[config.mk]
export PLATFORM = ihp-sg13g2
export DESIGN_NAME = demux_striper_flat
export DESIGN_NICKNAME = d
export VERILOG_FILES = /design/src/rtl/demux_striper_if.sv /design/src/rtl/demux_striper.sv /design/src/flat_wrapper.sv
export SDC_FILE = /design/constraint.sdc
export NUM_CORES = 1
export LEC_CHECK = 0
export BUFFER_PORTS_ARGS = -buffer_cell sg13g2_buf_4
export CELL_PAD_IN_SITES_DETAIL_PLACEMENT = 0
export CELL_PAD_IN_SITES_GLOBAL_PLACEMENT = 1
export CORE_UTILIZATION = 32
export CTS_BUF_LIST = sg13g2_buf_4 sg13g2_buf_8
export DETAILED_ROUTE_END_ITERATION = 10
export PLACE_DENSITY_LB_ADDON = 0.1
export SYNTH_ARGS = -nofsm -noshare
export SYNTH_HDL_FRONTEND = slang
export SYNTH_SLANG_ARGS = --single-unit
[constraint.sdc]
create_clock -name clk -period 1.45 [get_ports clk]
set_clock_uncertainty 0.05 [all_clocks]
set_input_delay 0.145 -clock clk [delete_from_list [all_inputs] [get_ports clk]]
set_output_delay 0.145 -clock clk [all_outputs]
set_load 0.02 [all_outputs]
[src/rtl/demux_striper_if.sv]
// Symbol-stream interface for demux_striper: serial byte input side plus the
// striped multi-lane output side and packet status. The master modport is the
// byte-level receive path; the slave modport is the striper itself.
interface demux_striper_if #(
  parameter int LANES = 4,
  parameter int CNT_W = 8
);
  logic                 valid_in;
  logic [7:0]           data_in;
  logic [LANES*8-1:0]   data_out;
  logic                 valid_out;
  logic                 in_pkt;
  logic                 framing_err;
  logic [CNT_W-1:0]     pkt_count;

  modport master (
    output valid_in,
    output data_in,
    input  data_out,
    input  valid_out,
    input  in_pkt,
    input  framing_err,
    input  pkt_count
  );

  modport slave (
    input  valid_in,
    input  data_in,
    output data_out,
    output valid_out,
    output in_pkt,
    output framing_err,
    output pkt_count
  );
endinterface

[src/rtl/demux_striper.sv]
// demux_striper: filters a serial 8-bit symbol stream (STP/SDP/END -> IDL),
// tracks packet framing, and stripes accepted symbols round-robin into a
// LANES-wide registered word with COM-based lane alignment.
// Optional build macro DEMUX_SKP_DROP_EN: when defined, accepted SKP symbols
// are discarded entirely (no slot, no FSM effect).
module demux_striper #(
  parameter int LANES = 4,
  parameter int CNT_W = 8
) (
  input  logic             clk,
  input  logic             reset_L,
  demux_striper_if.slave   bus
);

  localparam int PTR_W = (LANES > 1) ? $clog2(LANES) : 1;

  localparam logic [7:0] SYM_COM = 8'hBC;
  localparam logic [7:0] SYM_SKP = 8'h1C;
  localparam logic [7:0] SYM_STP = 8'hFB;
  localparam logic [7:0] SYM_SDP = 8'h5C;
  localparam logic [7:0] SYM_END = 8'hFD;
  localparam logic [7:0] SYM_IDL = 8'h7C;

  typedef enum logic {S_OUT = 1'b0, S_IN = 1'b1} state_t;

  logic [LANES-1:0][7:0] stage_q, stage_d;
  logic [LANES-1:0][7:0] data_q, data_d;
  logic [LANES-1:0][7:0] word;
  logic [PTR_W-1:0]      ptr_q, ptr_d;
  logic                  vld_q, vld_d;
  logic                  err_q, err_d;
  state_t                state_q, state_d;
  logic [CNT_W-1:0]      cnt_q, cnt_d;
  logic [7:0]            mapped;
  logic                  take;
  logic                  is_start;

  // Framing symbols never reach the lanes; they are replaced by idle.
  function automatic logic [7:0] map_sym(input logic [7:0] s);
    if (s == SYM_STP || s == SYM_SDP || s == SYM_END) return SYM_IDL;
    return s;
  endfunction

  // Next-state: packet FSM, slot fill, word completion and COM flush.
  always_comb begin
    stage_d  = stage_q;
    data_d   = data_q;
    ptr_d    = ptr_q;
    vld_d    = 1'b0;
    err_d    = 1'b0;
    state_d  = state_q;
    cnt_d    = cnt_q;
    word     = stage_q;
    mapped   = map_sym(bus.data_in);
    is_start = (bus.data_in == SYM_STP) || (bus.data_in == SYM_SDP);
    take     = bus.valid_in;
`ifdef DEMUX_SKP_DROP_EN
    if (bus.data_in == SYM_SKP) take = 1'b0;
`endif
    if (take) begin
      unique case (state_q)
        S_OUT: begin
          if (is_start) state_d = S_IN;
          else if (bus.data_in == SYM_END) err_d = 1'b1;
        end
        S_IN: begin
          if (bus.data_in == SYM_END) begin
            state_d = S_OUT;
            cnt_d   = cnt_q + CNT_W'(1);
          end else if (is_start) begin
            err_d = 1'b1;
          end
        end
        default: state_d = S_OUT;
      endcase

      if (bus.data_in == SYM_COM && ptr_q != '0) begin
        // Unfilled slots already hold IDL, so the partial word is the pad.
        data_d     = stage_q;
        vld_d      = 1'b1;
        stage_d    = {LANES{SYM_IDL}};
        stage_d[0] = SYM_COM;
        ptr_d      = PTR_W'(1);
      end else begin
        for (int k = 0; k < LANES; k++) begin
          if (PTR_W'(k) == ptr_q) word[k] = mapped;
        end
        if (ptr_q == PTR_W'(LANES - 1)) begin
          data_d  = word;
          vld_d   = 1'b1;
          stage_d = {LANES{SYM_IDL}};
          ptr_d   = '0;
        end else begin
          stage_d = word;
          ptr_d   = ptr_q + PTR_W'(1);
        end
      end
    end
  end

  // State registers; reset discards any partial word and idles the lanes.
  always_ff @(posedge clk or negedge reset_L) begin
    if (!reset_L) begin
      stage_q <= {LANES{SYM_IDL}};
      data_q  <= {LANES{SYM_IDL}};
      ptr_q   <= '0;
      vld_q   <= 1'b0;
      err_q   <= 1'b0;
      state_q <= S_OUT;
      cnt_q   <= '0;
    end else begin
      stage_q <= stage_d;
      data_q  <= data_d;
      ptr_q   <= ptr_d;
      vld_q   <= vld_d;
      err_q   <= err_d;
      state_q <= state_d;
      cnt_q   <= cnt_d;
    end
  end

  assign bus.data_out    = data_q;
  assign bus.valid_out   = vld_q;
  assign bus.in_pkt      = (state_q == S_IN);
  assign bus.framing_err = err_q;
  assign bus.pkt_count   = cnt_q;

endmodule

[src/flat_wrapper.sv]
// flat-port wrapper written by rule: the top's interface ports become plain ports
module demux_striper_flat 
#(
  parameter int LANES = 4,
  parameter int CNT_W = 8
)
  (clk, reset_L, bus_valid_in, bus_data_in, bus_data_out, bus_valid_out, bus_in_pkt, bus_framing_err, bus_pkt_count);
  demux_striper_if #(.LANES(LANES), .CNT_W(CNT_W)) bus_i ();
  input  logic clk;
  input  logic reset_L;
  input wire logic [$bits(bus_i.valid_in)-1:0] bus_valid_in;
  input wire logic [$bits(bus_i.data_in)-1:0] bus_data_in;
  output wire logic [$bits(bus_i.data_out)-1:0] bus_data_out;
  output wire logic [$bits(bus_i.valid_out)-1:0] bus_valid_out;
  output wire logic [$bits(bus_i.in_pkt)-1:0] bus_in_pkt;
  output wire logic [$bits(bus_i.framing_err)-1:0] bus_framing_err;
  output wire logic [$bits(bus_i.pkt_count)-1:0] bus_pkt_count;
  assign bus_i.valid_in = bus_valid_in;
  assign bus_i.data_in = bus_data_in;
  assign bus_data_out = bus_i.data_out;
  assign bus_valid_out = bus_i.valid_out;
  assign bus_in_pkt = bus_i.in_pkt;
  assign bus_framing_err = bus_i.framing_err;
  assign bus_pkt_count = bus_i.pkt_count;
  demux_striper #(.LANES(LANES), .CNT_W(CNT_W)) u_core (.clk(clk), .reset_L(reset_L), .bus(bus_i));
endmodule
[ihp-sg13g2_excerpts/config.mk]
# Excerpt of ihp-sg13g2/config.mk
# A value set with ?= is a default, which the design's own settings replace.
export DONT_USE_CELLS += \
sg13g2_lgcp_1 \
sg13g2_sighold \
sg13g2_slgcp_1 \
sg13g2_dfrbp_2
export CORE_MARGIN ?= 17.5
export PLACE_DENSITY ?= 0.65
export MIN_ROUTING_LAYER    ?= Metal2
export MAX_ROUTING_LAYER    ?= Metal5
[ihp-sg13g2_excerpts/tech.lef]
# Excerpt of ihp-sg13g2/lef/sg13g2_tech.lef
LAYER Metal1
  TYPE ROUTING ;
  DIRECTION HORIZONTAL ;
  PITCH 0.42 ;
  WIDTH 0.16 ;
END Metal1
LAYER Metal2
  TYPE ROUTING ;
  DIRECTION VERTICAL ;
  PITCH 0.48 ;
  WIDTH 0.20 ;
END Metal2
LAYER Metal3
  TYPE ROUTING ;
  DIRECTION HORIZONTAL ;
  PITCH 0.42 ;
  WIDTH 0.20 ;
END Metal3
LAYER Metal4
  TYPE ROUTING ;
  DIRECTION VERTICAL ;
  PITCH 0.48 ;
  WIDTH 0.20 ;
END Metal4
LAYER Metal5
  TYPE ROUTING ;
  DIRECTION HORIZONTAL ;
  PITCH 0.42 ;
  WIDTH 0.20 ;
END Metal5
# Excerpt of ihp-sg13g2/lef/sg13g2_stdcell.lef
SITE CoreSite
  CLASS CORE ;
  SIZE 0.48 BY 3.78 ;
END CoreSite
[ihp-sg13g2_excerpts/setRC.tcl]
# Excerpt of ihp-sg13g2/setRC.tcl
# Resistance in kohm and capacitance in pF, per um of wire. Final timing uses extracted values instead.
set_layer_rc -layer Metal2 -resistance 2.53519E-03 -capacitance 1.69121E-04
set_layer_rc -layer Metal3 -resistance 1.54329E-03 -capacitance 1.82832E-04
set_layer_rc -layer Metal4 -resistance 6.31424E-04 -capacitance 1.66454E-04
set_layer_rc -layer Metal5 -resistance 6.84051E-04 -capacitance 8.57431E-05
set_wire_rc -signal -resistance 2.07259E-03 -capacitance 1.73072E-04
set_wire_rc -clock -resistance 2.48603E-03 -capacitance 1.44812E-04
[ihp-sg13g2_excerpts/cells.lib]
/* Excerpt of the cell library that the flow read, with its values unchanged. It holds, for a
   selection of cell families, the type with the most total area after synthesis (run 1). Some cells
   of the worst setup path after synthesis (run 1) are included. Delay tables are given for some
   arcs of that path. Of an arc's conditions, only those that set its delay on the path are kept.
   Other cells, attributes and tables are omitted. */
/* ihp-sg13g2/lib/sg13g2_stdcell_typ_1p20V_25C.lib */
library (sg13g2_stdcell_typ_1p20V_25C) {
  delay_model : table_lookup;
  capacitive_load_unit (1,pf);
  leakage_power_unit : "1pW";
  time_unit : "1ns";
  voltage_unit : "1V";
  nom_temperature : 25;
  nom_voltage : 1.2;
  operating_conditions (sg13g2_stdcell_typ_1p20V_25C) {
    process : 1;
    temperature : 25;
    voltage : 1.2;
  }
  lu_table_template (TIMING_DELAY_7x7ds1) {
    variable_1 : input_net_transition;
    variable_2 : total_output_net_capacitance;
  }
  cell (sg13g2_a21oi_1) {
    area : 9.072;
    pin (Y) {
      direction : "output";
      function : "!((A1*A2)+B1)";
      max_capacitance : 0.3;
      timing () {
        related_pin : "A2";
        timing_sense : negative_unate;
        timing_type : combinational;
        cell_rise (TIMING_DELAY_7x7ds1) {
          index_1 ("0.0186, 0.0966, 0.174, 0.3294, 0.6408, 1.263, 2.5074");
          index_2 ("0.001, 0.0234, 0.039, 0.0648, 0.108, 0.18, 0.3");
          values ( \
            "0.0549455, 0.186451, 0.276798, 0.42621, 0.675843, 1.09195, 1.7847", \
            "0.0831245, 0.219637, 0.310125, 0.459486, 0.709508, 1.12567, 1.81979", \
            "0.100136, 0.247476, 0.338835, 0.488364, 0.738427, 1.15533, 1.84734", \
            "0.12236, 0.296557, 0.393826, 0.546295, 0.796906, 1.21322, 1.90683", \
            "0.149599, 0.375366, 0.487611, 0.654506, 0.914106, 1.33362, 2.02739", \
            "0.180584, 0.486707, 0.627909, 0.826543, 1.11728, 1.56075, 2.26428", \
            "0.221985, 0.635455, 0.826465, 1.08257, 1.43728, 1.94731, 2.70578" \
          );
        }
      }
    }
    pin (A1) {
      direction : "input";
      capacitance : 0.00301392;
      rise_capacitance : 0.00298592;
      fall_capacitance : 0.00304192;
    }
    pin (A2) {
      direction : "input";
      capacitance : 0.00304949;
      rise_capacitance : 0.00309582;
      fall_capacitance : 0.00300316;
    }
    pin (B1) {
      direction : "input";
      capacitance : 0.00287829;
      rise_capacitance : 0.0029488;
      fall_capacitance : 0.00280779;
    }
  }
  cell (sg13g2_dfrbpq_1) {
    area : 48.9888;
    cell_leakage_power : 510.516;
    pin (Q) {
      direction : "output";
      function : "IQ";
      max_capacitance : 0.3;
    }
    pin (CLK) {
      direction : "input";
      capacitance : 0.00276968;
      rise_capacitance : 0.00296935;
      fall_capacitance : 0.00253673;
    }
    pin (D) {
      direction : "input";
      capacitance : 0.00141962;
      rise_capacitance : 0.00140953;
      fall_capacitance : 0.00142972;
    }
    pin (RESET_B) {
      direction : "input";
      capacitance : 0.00508666;
      rise_capacitance : 0.00509659;
      fall_capacitance : 0.00507838;
    }
    ff (IQ,IQN) {
      clear : "RESET_B'";
      clocked_on : "CLK";
      next_state : "D";
    }
  }
  cell (sg13g2_inv_1) {
    area : 5.4432;
    cell_leakage_power : 63.0032;
    pin (Y) {
      direction : "output";
      function : "!(A)";
      max_capacitance : 0.3;
    }
    pin (A) {
      direction : "input";
      capacitance : 0.00286745;
      rise_capacitance : 0.0029192;
      fall_capacitance : 0.00281571;
    }
  }
  cell (sg13g2_mux2_1) {
    area : 18.144;
    cell_leakage_power : 246.339;
    pin (X) {
      direction : "output";
      function : "(!S*A0)+(S*A1)";
      max_capacitance : 0.3;
      timing () {
        related_pin : "S";
        timing_sense : negative_unate;
        timing_type : combinational;
        when : "(A0 * !A1)";
        cell_fall (TIMING_DELAY_7x7ds1) {
          index_1 ("0.0186, 0.0966, 0.174, 0.3294, 0.6408, 1.263, 2.5074");
          index_2 ("0.001, 0.0234, 0.039, 0.0648, 0.108, 0.18, 0.3");
          values ( \
            "0.138607, 0.204684, 0.240811, 0.299048, 0.395457, 0.555442, 0.821987", \
            "0.171992, 0.237997, 0.274246, 0.332492, 0.428918, 0.58914, 0.855724", \
            "0.193266, 0.259153, 0.295551, 0.353757, 0.450214, 0.610351, 0.876965", \
            "0.223782, 0.289763, 0.326061, 0.384371, 0.480781, 0.640974, 0.90745", \
            "0.268417, 0.334422, 0.370815, 0.429111, 0.525507, 0.685743, 0.952196", \
            "0.330238, 0.396961, 0.433315, 0.491585, 0.588106, 0.748273, 1.01484", \
            "0.412935, 0.481315, 0.517845, 0.576458, 0.672935, 0.833431, 1.0999" \
          );
        }
      }
    }
    pin (A0) {
      direction : "input";
      capacitance : 0.00278055;
      rise_capacitance : 0.00282301;
      fall_capacitance : 0.00273808;
    }
    pin (A1) {
      direction : "input";
      capacitance : 0.00288461;
      rise_capacitance : 0.0029269;
      fall_capacitance : 0.00284232;
    }
    pin (S) {
      direction : "input";
      capacitance : 0.00505031;
      rise_capacitance : 0.00509659;
      fall_capacitance : 0.00500403;
    }
  }
  cell (sg13g2_nand2_1) {
    area : 7.2576;
    cell_leakage_power : 81.2456;
    pin (Y) {
      direction : "output";
      function : "!(A*B)";
      max_capacitance : 0.3;
    }
    pin (A) {
      direction : "input";
      capacitance : 0.00288593;
      rise_capacitance : 0.00292764;
      fall_capacitance : 0.00284422;
    }
    pin (B) {
      direction : "input";
      capacitance : 0.00297812;
      rise_capacitance : 0.00309603;
      fall_capacitance : 0.0028602;
    }
  }
  cell (sg13g2_nor4_2) {
    area : 21.7728;
    pin (Y) {
      direction : "output";
      function : "!(A+B+C+D)";
      max_capacitance : 0.6;
      timing () {
        related_pin : "A";
        timing_sense : negative_unate;
        timing_type : combinational;
        cell_rise (TIMING_DELAY_7x7ds1) {
          index_1 ("0.0186, 0.0966, 0.174, 0.3294, 0.6408, 1.263, 2.5074");
          index_2 ("0.001, 0.0468, 0.078, 0.1296, 0.216, 0.36, 0.6");
          values ( \
            "0.111204, 0.386114, 0.570494, 0.875226, 1.38517, 2.23498, 3.65122", \
            "0.13666, 0.41212, 0.597162, 0.9026, 1.41326, 2.26325, 3.67965", \
            "0.153314, 0.431654, 0.616906, 0.92241, 1.43355, 2.28362, 3.69974", \
            "0.175937, 0.465974, 0.651832, 0.95763, 1.47227, 2.31937, 3.73643", \
            "0.202236, 0.523651, 0.715443, 1.02435, 1.53574, 2.3867, 3.80406", \
            "0.226634, 0.61119, 0.819002, 1.14323, 1.66535, 2.51877, 3.93516", \
            "0.251214, 0.738489, 0.981652, 1.3404, 1.89618, 2.77534, 4.20275" \
          );
        }
      }
    }
    pin (A) {
      direction : "input";
      capacitance : 0.00575888;
      rise_capacitance : 0.00569235;
      fall_capacitance : 0.0058254;
    }
    pin (B) {
      direction : "input";
      capacitance : 0.00571716;
      rise_capacitance : 0.00569981;
      fall_capacitance : 0.0057345;
    }
    pin (C) {
      direction : "input";
      capacitance : 0.00567206;
      rise_capacitance : 0.00570015;
      fall_capacitance : 0.00564397;
    }
    pin (D) {
      direction : "input";
      capacitance : 0.00553397;
      rise_capacitance : 0.00571868;
      fall_capacitance : 0.00534926;
    }
  }
  cell (sg13g2_o21ai_1) {
    area : 9.072;
    cell_leakage_power : 126.64;
    pin (Y) {
      direction : "output";
      function : "!((A1+A2)*B1)";
      max_capacitance : 0.3;
    }
    pin (A1) {
      direction : "input";
      capacitance : 0.00337155;
      rise_capacitance : 0.00346418;
      fall_capacitance : 0.00327892;
    }
    pin (A2) {
      direction : "input";
      capacitance : 0.0033406;
      rise_capacitance : 0.00352754;
      fall_capacitance : 0.00315366;
    }
    pin (B1) {
      direction : "input";
      capacitance : 0.00320963;
      rise_capacitance : 0.00329962;
      fall_capacitance : 0.00311964;
    }
  }
}
# --- Use of the excerpt's cells after synthesis (run 1) ---
synth_cell_usage:
  columns: ["cell_type", "n", "area_um2"]
  rows:
  - ["dfrbpq_1", 77, 3772.1]
  - ["mux2_1", 58, 1052.4]
  - ["o21ai_1", 49, 444.5]
  - ["inv_1", 30, 163.3]
  - ["nand2_1", 22, 159.7]
  - ["a21oi_1", 7, 63.5]
  - ["nor4_2", 2, 43.5]
  - ["types not in the excerpt (19)", 91, 872.5]
  - ["all cells", 336, 6571.5]

# --- Slew, load and delay along the worst setup path after synthesis (run 1) ---
# Ideal clock, no wire load.
synth_launch:
  path_kind: "input to register"
  port_arrival_ns: 0.1450
synth_path_arcs:
  columns: ["cell_type", "pins", "edges", "input_slew_ns", "fanout", "load_cap_pF", "arc_delay_ns", "out_arrival_ns"]
  rows:
  - ["or2_1", "A->X", "fall->fall", 0.0000, 3, 0.0114, 0.1157, 0.2607]
  - ["nor4_2", "A->Y", "fall->rise", 0.0519, 8, 0.0246, 0.2637, 0.5244]
  - ["o21ai_1", "A2->Y", "rise->fall", 0.2648, 1, 0.0030, 0.0966, 0.6210]
  - ["a21oi_1", "A2->Y", "fall->rise", 0.0590, 5, 0.0158, 0.1578, 0.7789]
  - ["buf_2", "A->X", "rise->rise", 0.1569, 10, 0.0510, 0.1906, 0.9695]
  - ["mux2_1", "S->X", "rise->fall", 0.1137, 1, 0.0014, 0.1780, 1.1474]
synth_path_end:
  t_arrival_ns: 1.1474
  required_ns: 1.2779
  setup_slack_ns: 0.1305

==> results of run 1 <==
==> registers in the layout, indices dropped and copies added, names as in the netlist <==
register                flops
u_core.bus.data_out        32
u_core.bus.in_pkt           1
u_core.bus.valid_out        1
u_core.stage_q             32
u_core.bus.pkt_count        8
u_core.bus.framing_err      1
u_core.ptr_q                2
==> report_power, final <==
part,internal (W),switching [W],total (W)
clock,0.000858,0.000572,0.00143
combinational,0.00101,0.000865,0.00187
sequential,0.00379,0.000227,0.00402
total,0.00566,0.00166,0.00732
==> routing by layer <==
| layer | global-route usage (%) | part of all wire [%] | up-vias | routed length, um |
|---|---|---|---|---|
| Metal1 | - | - | 1454 | - |
| Metal2 | 14.0 | 52 | 1274 | 6920 |
| Metal3 | 10.5 | 48 | 14 | 6450 |
| Metal4 | 0 | 0.34 | 0 | 46 |
| Metal5 | 0 | 0 | - | 0 |
==> cells by family after synthesis <==
kind of cell	after synthesis
xor+xnor	9
compound gates	65
simple gates	83
flops	77
mux	58
buf+inv	44
==> worst max-delay path by stage <==
stage	from	endpoint	cells after the start
after global placement	bus_data_in[1]	u_core.bus.data_out[12]	8
after global routing	u_core.ptr_q[1]	u_core.bus.data_out[14]	6
after CTS	u_core.ptr_q[1]	u_core.bus.data_out[14]	6
after detailed placement	bus_data_in[1]	u_core.bus.data_out[14]	8
final	u_core.ptr_q[1]	u_core.bus.data_out[14]	6
after floorplan	bus_data_in[1]	u_core.bus.data_out[0]	6
==> layout by cell type (no fill, tap or decap), types with 5 or more instances in the layout <==
master    synthesis  final
o21ai_1          49     49
buf_2             4      7
buf_4             0     60
nor2_1           17     17
a22oi_1           7      7
nand3_1           5      5
nor3_1            6      6
dfrbpq_1         77     77
buf_8             0     21
buf_1            10     40
nand2_1          22     22
mux2_1           58     58
xnor2_1           7      7
a21oi_1           7      7
nor2b_1          12     12
inv_1            30     33
==> stage by stage <==
step / area (um2) / hold slack, ps
final: 8200 / 73.8
after global routing: 8200 / 69.6
after CTS: 8200 / 68.8
after detailed placement: 7780 / 217
after global placement: 7780 / 220
after floorplan: 6570 / 164
==> worst max-delay path: stages (launching register included) <==
cell      delay (ps)
dfrbpq_1         210
buf_1            190
o21ai_1          100
a21oi_1          170
buf_4            190
buf_1            120
mux2_1           170
==> cell type report <==
type / instances / area (um2)
Fill cell: 1212 / 11800
Sequential cell: 77 / 3770
Multi-Input combinational cell: 215 / 2530
Timing Repair Buffer: 111 / 1320
Clock buffer: 17 / 401
Inverter: 30 / 163
Clock inverter: 3 / 16.3
==> key figures, run 1 <==
Status
  • Outcome: finished with violations
  • Failing checks: fanout limit

Finish
  • Final net count: around 460
  • Layout area overhead: 24.8%
  • Share of layout cells above drive strength 1: 19.9%
  • Final core occ: between 40 and 50%
  • Antenna Cells: 0
  • Non-filler cells, final: between 400 and 500

Floorplan
  • Core area: 20000 um2
  • Die height: ~180 um
  • Initial Util: 32.8%
  • Boundary Pins: 54
  • Total number of placement rows: 37
  • # Taps: 0
  • Horiz. Die Dim: 178 um
  • Die area: around 32000 um2

STA
  • Final hold vios: 0
  • Slew @ Worst Pin: 255 ps
  • Fmax: about 760 MHz
  • Final worst slack: roughly 140 ps
  • Crit path time final: roughly 1300 ps
  • Pins over their slew limit: 0
  • Slew HR: about nine tenths
  • Max-fanout violation count: 1
  • Final period util: approximately 90%
  • Setup TNS: 0 ps
  • Final Setup Violations: 0
  • RSZ-0062 raised after global routing: false

Worst hold path
  • Hold Path Stages: 2
  • WHS Endpoint: u_core.stage_q[14]
  • Hold Path Origin: bus_data_in[6]
  • Hold Path Class: in -> reg

Global routing
  • First-pass GRT wire length: a little over 20000 um
  • Initial antenna violation count: 0
  • Largest net degree at the start of global routing: 17
  • GRT Total Usage: under 10%
  • Total gr overflow: 0
  • Vias in the first global route: 3058

Critical path
  • RR Endpoint: u_core.bus.data_out[14]
  • Data required, critical path: around 1500 ps
  • Worst Path Max Fanout: 8
  • Startpoint types: flop
  • CP Capture Type: flop
  • Critical setup path kind: reg -> reg
  • R2R Path Start: u_core.ptr_q[1]
  • Crit path DAT: between 1000 and 1500 ps
  • R2R cell count: 6
  • R2r setup slk: roughly 140 ps

Logic synthesis
  • Top-count cell post-synth: dfrbpq_1
  • Mean area per synthesized cell: 19.6 um2
  • Post-synth top cells: dfrbpq_1, mux2_1, o21ai_1, inv_1, nand2_1
  • Yosys reg bits: between 70 and 80
  • Netlist cell types: 26
  • Cell count after synthesis: around 340
  • Synth Warn #: 1
  • Largest family of logic cells by synthesized area: multiplexers
  • Area contributors post-synth: dfrbpq_1, mux2_1, o21ai_1
  • Synth top area share: a little under three fifths
  • Cell Area, Synth: 6570 um2
  • Xor-xnor portion of the synthesized cell area: just under 2%
  • Post-synthesis mux area share: around 16%
  • Synthesized Nets: roughly 350
  • Cell accounting for the most synthesized area: dfrbpq_1
  • Post-synthesis sequential area ratio: between 50% and 60%
  • Compound-gate portion of the synthesized area: 9.27%
  • Simple-gate share of the synthesized area: around 11%
  • Predominant post-synthesis flop cell: dfrbpq_1

CTS
  • Clock-pin slew on the worst setup and hold paths: ~30 ps
  • Post_cts resized: 0
  • CTS Hold Bufs: 0
  • Sink Count: 77
  • Worst-Skew Late Latency: roughly 230 ps
  • Clock root cell: buf_8
  • Setup Buffers After CTS: 0
  • Max H-tree Level: 4
  • TritonCTS Buffers: 17
  • CTS max path bufs: 2
  • TritonCTS clock tree: done

Routing
  • Drt via density: ~6.1
  • Drt first pass iters: 4
  • Post-Route WL: about 13000 um
  • Antenna Violating Nets Remaining: 0
  • Routed vias: about 2700
  • Starting DRT DRC Count: roughly 120
  • Drt drc: 0
  • DR WL/cell: 29.6 um

Power
  • Tot Pwr: 0.00732 W
  • VDD IR-drop max: between 4000 and 5000 uV
  • Power density cells: 893 nW/um2
  • Lkg Pwr: between 700 and 800 nW

Placement
  • Routability congestion estimate: between 0.4 and 0.5
  • Port bufs: 53
  • Placed Cells: roughly 430
  • HPWL after detailed placement: 10100 um
  • Pre-CTS setup slack: -8.48 ps

Run
  • # Max-Cap Violations: 0
Power figures use the tool's default switching activity.
==> inputs of run 2 (changes only) <==
- BUFFER_PORTS_ARGS: -buffer_cell sg13g2_buf_4 -> -buffer_cell sg13g2_buf_2
- CORE_MARGIN: unset -> 20
==> run 2 against run 1 <==
Against the previous run: the run still ends with fanout limit unresolved; final cell count shrank 0.22%; non-clock buffer count shrank 1; die area grew 5.7%.
==> key figures, run 2 (same netlist as run 1, synthesis figures left out) <==
STA
  • Slew @ Worst Pin: 460 ps (+204 ps)
  • Setup TNS: 0 ps (unchanged)
  • Hold slack: 139 ps (+65.6 ps)
  • Final hold vios: 0 (unchanged)
  • Final Setup Violations: 0 (unchanged)
  • Fmax: 729 MHz (-4.4%)
  • Crit path time final: 1370 ps (+61.0 ps)
  • Slew HR: 81.7% (-8.1 points)
  • Final period util: 94.5% (+4.2 points)
  • Max-fanout violation count: 1 (unchanged)
  • RSZ-0062 raised after global routing: false
  • Pins over their slew limit: 0 (unchanged)

Power
  • Sw Ratio: 22.9% (+0.18 points)
  • Psw: 0.00163 W (-2.1%)
  • VDD IR-drop max: 9550 uV (+120%)
  • Lkg Pwr: 798 nW (+0.51%)
  • Sequential power share: 56.6% (+1.7 points)
  • Clk pwr share: 19.8% (+0.3 points)
  • Tot Pwr: 0.00711 W (-2.9%)
  • Power density cells: 901 nW/um2 (+0.93%)
  • Int Power: 0.00548 W (-3.1%)
  • Comb power frac: 23.6% (-2.0 points)

CTS
  • Setup Buffers After CTS: 0 (unchanged)
  • CTS Hold Bufs: 0 (unchanged)
  • TritonCTS Buffers: 17 (unchanged)
  • Max H-tree Level: 4 (unchanged)
  • CTS max path bufs: 2 (unchanged)
  • Clock-pin slew on the worst setup and hold paths: 30 ps (about the same)
  • Worst-Skew Late Latency: 230 ps (about the same)
  • Sink Count: 77 (unchanged)
  • TritonCTS clock tree: done
  • Clock root cell: buf_8

Global routing
  • Initial antenna violation count: 0 (unchanged)
  • GRT Total Usage: 5.62% (-0.42 points)
  • Vias in the first global route: 2972 (-2.8%)
  • First-pass GRT wire length: 20500 um (-1.3%)
  • Total gr overflow: 0 (unchanged)
  • Largest net degree at the start of global routing: 17 (unchanged)

Critical path
  • CP top delay family: simple AND/OR/NAND/NOR gates
  • Critical path, cell by cell: inv_1, nand2_1, nor2_1, mux2_1, mux2_1
  • Crit path DAT: 1430 ps (+60 ps)
  • Most used cell along the critical path: mux2_1
  • Startpoint types: flop
  • CP Capture Type: flop
  • Largest stage delay on the critical path: 390 ps (+180 ps)
  • Critical Path Slowest Stage Cell: nor2_1
  • Data required, critical path: 1510 ps (about the same)
  • Worst Path Max Fanout: 8 (unchanged)
  • CP bufs+invs: 1 (-2)
  • Critical setup path kind: reg -> reg

Finish
  • Most common cell after layout, fill and taps aside: dfrbpq_1
  • Final core occ: 39.4% (-1.5 points)
  • Final net count: 462 (-0.22%)
  • Layout area overhead: 20.1%
  • Antenna Cells: 0 (unchanged)
  • Most frequent cells in the layout: dfrbpq_1, buf_2, mux2_1
  • Share of layout cells above drive strength 1: 19.9% (+0.044 points)
  • FILL cells: 1258 (+3.8%)

Routing
  • Routed vias: 2722 (-0.73%)
  • Drt first pass iters: 4 (unchanged)
  • Antenna Violating Nets Remaining: 0 (unchanged)
  • Drt drc: 0 (unchanged)
  • Post-Route WL: 13400 um (about the same)
  • Starting DRT DRC Count: 93 (-19%)
  • DR WL/cell: 29.7 um (+0.12%)
  • Drt via density: 6.02 (-0.51%)

Status
  • Outcome: finished with violations
  • Failing checks: fanout limit

Run
  • # Max-Cap Violations: 0 (unchanged)

Floorplan
  • Core area: 20000 um2 (unchanged)
  • Horiz. Die Dim: 183 um (+2.8%)
  • Initial Util: 32.8% (unchanged)
  • # Taps: 0 (unchanged)
  • Boundary Pins: 54 (unchanged)
  • Die area: 33600 um2 (+5.7%)
  • Total number of placement rows: 37 (unchanged)
  • Die height: 183 um (+2.8%)

Placement
  • HPWL after detailed placement: 10200 um (+1.1%)
  • Routability congestion estimate: 0.492 (+1.2%)
  • Port bufs: 53 (unchanged)

Worst hold path
  • Hold Path Class: in -> async
## run 2: changes by cell type in the layout (fill, tap and decap cells not counted), sizes merged
cell,before,now
buf,128,127
## run 2: cell type report
class | instances | area, um2 | share of cell area [%]
sequential | 77 | 3770 | 47.8
multi-input combinational | 215 | 2530 | 32.1
timing repair buffer | 110 | 1010 | 12.8
clock buffer | 17 | 401 | 5.08
inverter | 30 | 163 | 2.07
clock inverter | 3 | 16.3 | 0.207
## run 2: worst paths after layout
check,slack [ps],cells after the start,start,to
min reg2reg,220,1,u_core.stage_q[29],u_core.stage_q[29]
min in group clk,140,3,bus_valid_in,u_core.bus.in_pkt
max reg2reg,80,5,u_core.ptr_q[1],u_core.bus.data_out[12]
max in group asynchronous,760,3,reset_L,u_core.bus.data_out[12]
max,80,5,u_core.ptr_q[1],u_core.bus.data_out[12]
min,140,1,reset_L,u_core.stage_q[17]
## run 2: what timing repair did
item,in CTS,in global routing
hold endpoints to repair,0,0
endpoints found under the setup margin,0,2
resized for setup,0,1
## run 2: power groups by stage
stage,clock network (W),registers [W],logic (W)
2_1_floorplan,0,0.00406,0.00102
3_3_place_gp,0,0.00406,0.00171
3_5_place_dp,0,0.00406,0.00171
4_1_cts,0.00145,0.00403,0.00172
5_1_grt,0.00153,0.00408,0.00186
6_report,0.00141,0.00402,0.00168
## run 2: worst register-to-register path: cells and delay by family, from the launching register on
kind	cells	stage delay [ps]
simple gates	2	510
mux	2	370
flops	1	250
buf+inv	1	70
## run 2: routing by layer
layer | GRT usage, % | routed length [um] | up-vias
Metal4 | 0 | 100 | 2
Metal1 | - | - | 1450
Metal2 | 13.4 | 7090 | 1244
Metal5 | 0 | 7 | -
Metal3 | 9.54 | 6210 | 26
## run 2: per-stage QoR
stage                     area (um2)  setup slack [ps]  instances
final                           7890              79.0        452
after global routing            7890             0.584        452
after CTS                       7890               100        452
after detailed placement        7470              5.65        432
after global placement          7470              1.89        432
after floorplan                 6570               130        336
==> inputs of run 3 (changes only) <==
--- a/config.mk
+++ b/config.mk
@@ -11,3 +11,3 @@
 export CORE_MARGIN = 20
-export CORE_UTILIZATION = 32
+export CORE_UTILIZATION = 35
 export CTS_BUF_LIST = sg13g2_buf_4 sg13g2_buf_8
==> constraint.sdc (replaced) <==
create_clock -name clk -period 1.3 [get_ports clk]
set_clock_uncertainty 0.05 [all_clocks]
set_input_delay 0 -clock clk [delete_from_list [all_inputs] [get_ports clk]]
set_output_delay 0 -clock clk [all_outputs]
set_load 0.02 [all_outputs]
==> run 3 against run 2 <==
Against the previous run: final cell count rose by 2.4%; non-clock buffer count rose by 11; clock power rose by 11%; the flow still finishes with violations (fanout limit); combinational power rose by 14%.
==> key figures, run 3 (same netlist as run 1, synthesis figures left out) <==
Placement
  • Routability congestion estimate: 0.498 (+1.1%)
  • Port bufs: 53 (unchanged)
  • HPWL after detailed placement: 10100 um (-1.8%)
  • Post-DP Area: 7470 um2 (about the same)
  • Placed Cells: 432 (unchanged)

Floorplan
  • Core area: 18100 um2 (-9.5%)
  • Horiz. Die Dim: 177 um (-3.4%)
  • Initial Util: 36.3% (+3.5 points)
  • Total number of placement rows: 35 (-5.4%)
  • # Taps: 0 (unchanged)
  • Die area: 31300 um2 (-6.7%)
  • Die height: 177 um (-3.4%)
  • Boundary Pins: 54 (unchanged)

CTS
  • Sink Count: 77 (unchanged)
  • Max H-tree Level: 4 (unchanged)
  • Clock-pin slew on the worst setup and hold paths: 30 ps (about the same)
  • TritonCTS clock tree: done
  • Worst-Skew Late Latency: 340 ps (+110 ps)
  • Clock root cell: buf_4
  • CTS max path bufs: 2 (unchanged)
  • TritonCTS Buffers: 17 (unchanged)

Routing
  • Drt via density: 5.83 (-3.1%)
  • Metal4 wire len: 63 um (-37%)
  • Starting DRT DRC Count: 81 (-13%)
  • Antenna Violating Nets Remaining: 0 (unchanged)
  • Drt drc: 0 (unchanged)
  • Drt first pass iters: 4 (unchanged)
  • Metal2 wire length: 7030 um (-0.83%)
  • Routed vias: 2701 (-0.77%)
  • DR WL/cell: 28.4 um (-4.1%)
  • WL Metal3: 6070 um (-2.2%)
  • Post-Route WL: 13200 um (-1.8%)

Global routing
  • Vias in the first global route: 2979 (+0.24%)
  • Largest net degree at the start of global routing: 17 (unchanged)
  • Initial antenna violation count: 0 (unchanged)
  • First-pass GRT wire length: 20000 um (-2.5%)
  • GRT Total Usage: 5.86% (+0.24 points)
  • Total gr overflow: 0 (unchanged)

Worst hold path
  • Hold Path Class: in -> reg

Critical path
  • Critical setup path kind: in -> reg
  • Worst Path Max Fanout: 8 (unchanged)
  • Critical Path Slowest Stage Cell: dlygate4sd3_1
  • Data required, critical path: 1470 ps (-40 ps)
  • Crit path DAT: 1440 ps (about the same)
  • Startpoint types: input port
  • CP Capture Type: flop
  • Critical path, cell by cell: dlygate4sd3_1, buf_2, nand2b_1, nor4_2, nand2_1, a21oi_2, buf_8, buf_1, mux2_1
  • R2r setup slk: 90 ps (about the same)
  • Largest stage delay on the critical path: 360 ps (-30 ps)

Finish
  • Layout area overhead: 22.8%
  • FILL cells: 1100 (-13%)
  • Most common cell after layout, fill and taps aside: dfrbpq_1
  • Antenna Cells: 0 (unchanged)
  • Fin area: 8070 um2 (+2.3%)
  • Most frequent cells in the layout: dfrbpq_1, buf_2, mux2_1
  • Final net count: 473 (+2.4%)
  • Share of layout cells above drive strength 1: 20.3% (+0.39 points)
  • Non-filler cells, final: 463 (+2.4%)

STA
  • Final Setup Violations: 0 (unchanged)
  • Hold slack: 27.4 ps (-112 ps)
  • Setup TNS: 0 ps (unchanged)
  • Max-fanout violation count: 1 (unchanged)
  • Final period util: between 90% and 100%
  • Final hold vios: 0 (unchanged)
  • Crit path time final: 1270 ps
  • Slew HR: 83.0% (+1.3 points)
  • Pins over their slew limit: 0 (unchanged)
  • Slew @ Worst Pin: 427 ps (-32.7 ps)
  • Fmax: between 700 and 800 MHz

Power
  • Psw: 0.00182 W (+12%)
  • Sequential power share: 56.4% (-0.2 points)
  • Comb power frac: 24.0% (+0.4 points)
  • Lkg Pwr: 671 nW (-16%)
  • Tot Pwr: 0.00794 W (+12%)
  • Sw Ratio: 23.0% (+0.055 points)
  • Int Power: 0.00612 W (+12%)
  • Clk pwr share: 19.6% (-0.2 points)
  • Power density cells: 984 nW/um2 (+9.2%)
  • VDD IR-drop max: 5790 uV (-39%)

Status
  • Failing checks: fanout limit
  • Outcome: finished with violations

Run
  • # Max-Cap Violations: 0 (unchanged)
## run 3: critical path: cells and delay by family
kind | cells | cell delay [ps]
mux | 1 | 170
buf+inv | 4 | 680
simple gates | 3 | 460
compound gates | 1 | 120
## run 3: per-layer routing
layer   track usage, %  up-vias  share of wire [%]
Metal5               0        -                  0
Metal4               0        0               0.48
Metal3            9.96       17                 46
Metal2            13.9     1219                 53
Metal1               -     1465                  -
## run 3: cell type report
type	instances	area [um2]	share of cell area, %
timing repair buffer	121	1180	14.6
sequential	77	3770	46.8
clock buffer	17	392	4.86
multi-input combinational	215	2550	31.5
clock inverter	3	16.3	0.202
inverter	30	163	2.02
## run 3: stage by stage
step	worst slack, ps	util, %
6_report	32.8	44.6
4_1_cts	18.3	44.2
2_1_floorplan	93.8	-
3_5_place_dp	14.6	41.3
5_1_grt	-25.1	44.6
3_3_place_gp	27.1	41.3
## run 3: power groups by stage
stage | registers (W) | logic, W | clock network, W
6_report | 0.00448 | 0.00191 | 0.00156
5_1_grt | 0.00455 | 0.00211 | 0.00170
2_1_floorplan | 0.00453 | 0.00114 | 0
4_1_cts | 0.00449 | 0.00194 | 0.00160
3_5_place_dp | 0.00452 | 0.00193 | 0
3_3_place_gp | 0.00452 | 0.00192 | 0
## run 3: path summary, 6_finish.rpt
path | cells past startpoint | to | from
min in group asynchronous | 2 | u_core.bus.data_out[13] | reset_L
hold reg to reg | 1 | u_core.stage_q[26] | u_core.stage_q[26]
max in group asynchronous | 4 | u_core.bus.data_out[6] | reset_L
setup reg to reg | 5 | u_core.bus.data_out[15] | u_core.ptr_q[1]
setup / recovery | 9 | u_core.bus.data_out[21] | bus_data_in[6]
hold / removal | 4 | u_core.stage_q[23] | bus_data_in[7]
## run 3: what timing repair did
action                                  in CTS  in global routing
hold buffers                                 8                  0
setup buffers                                0                  3
hold endpoints to repair                    23                  0
resized for setup                            0                  6
endpoints found under the setup margin       0                 42
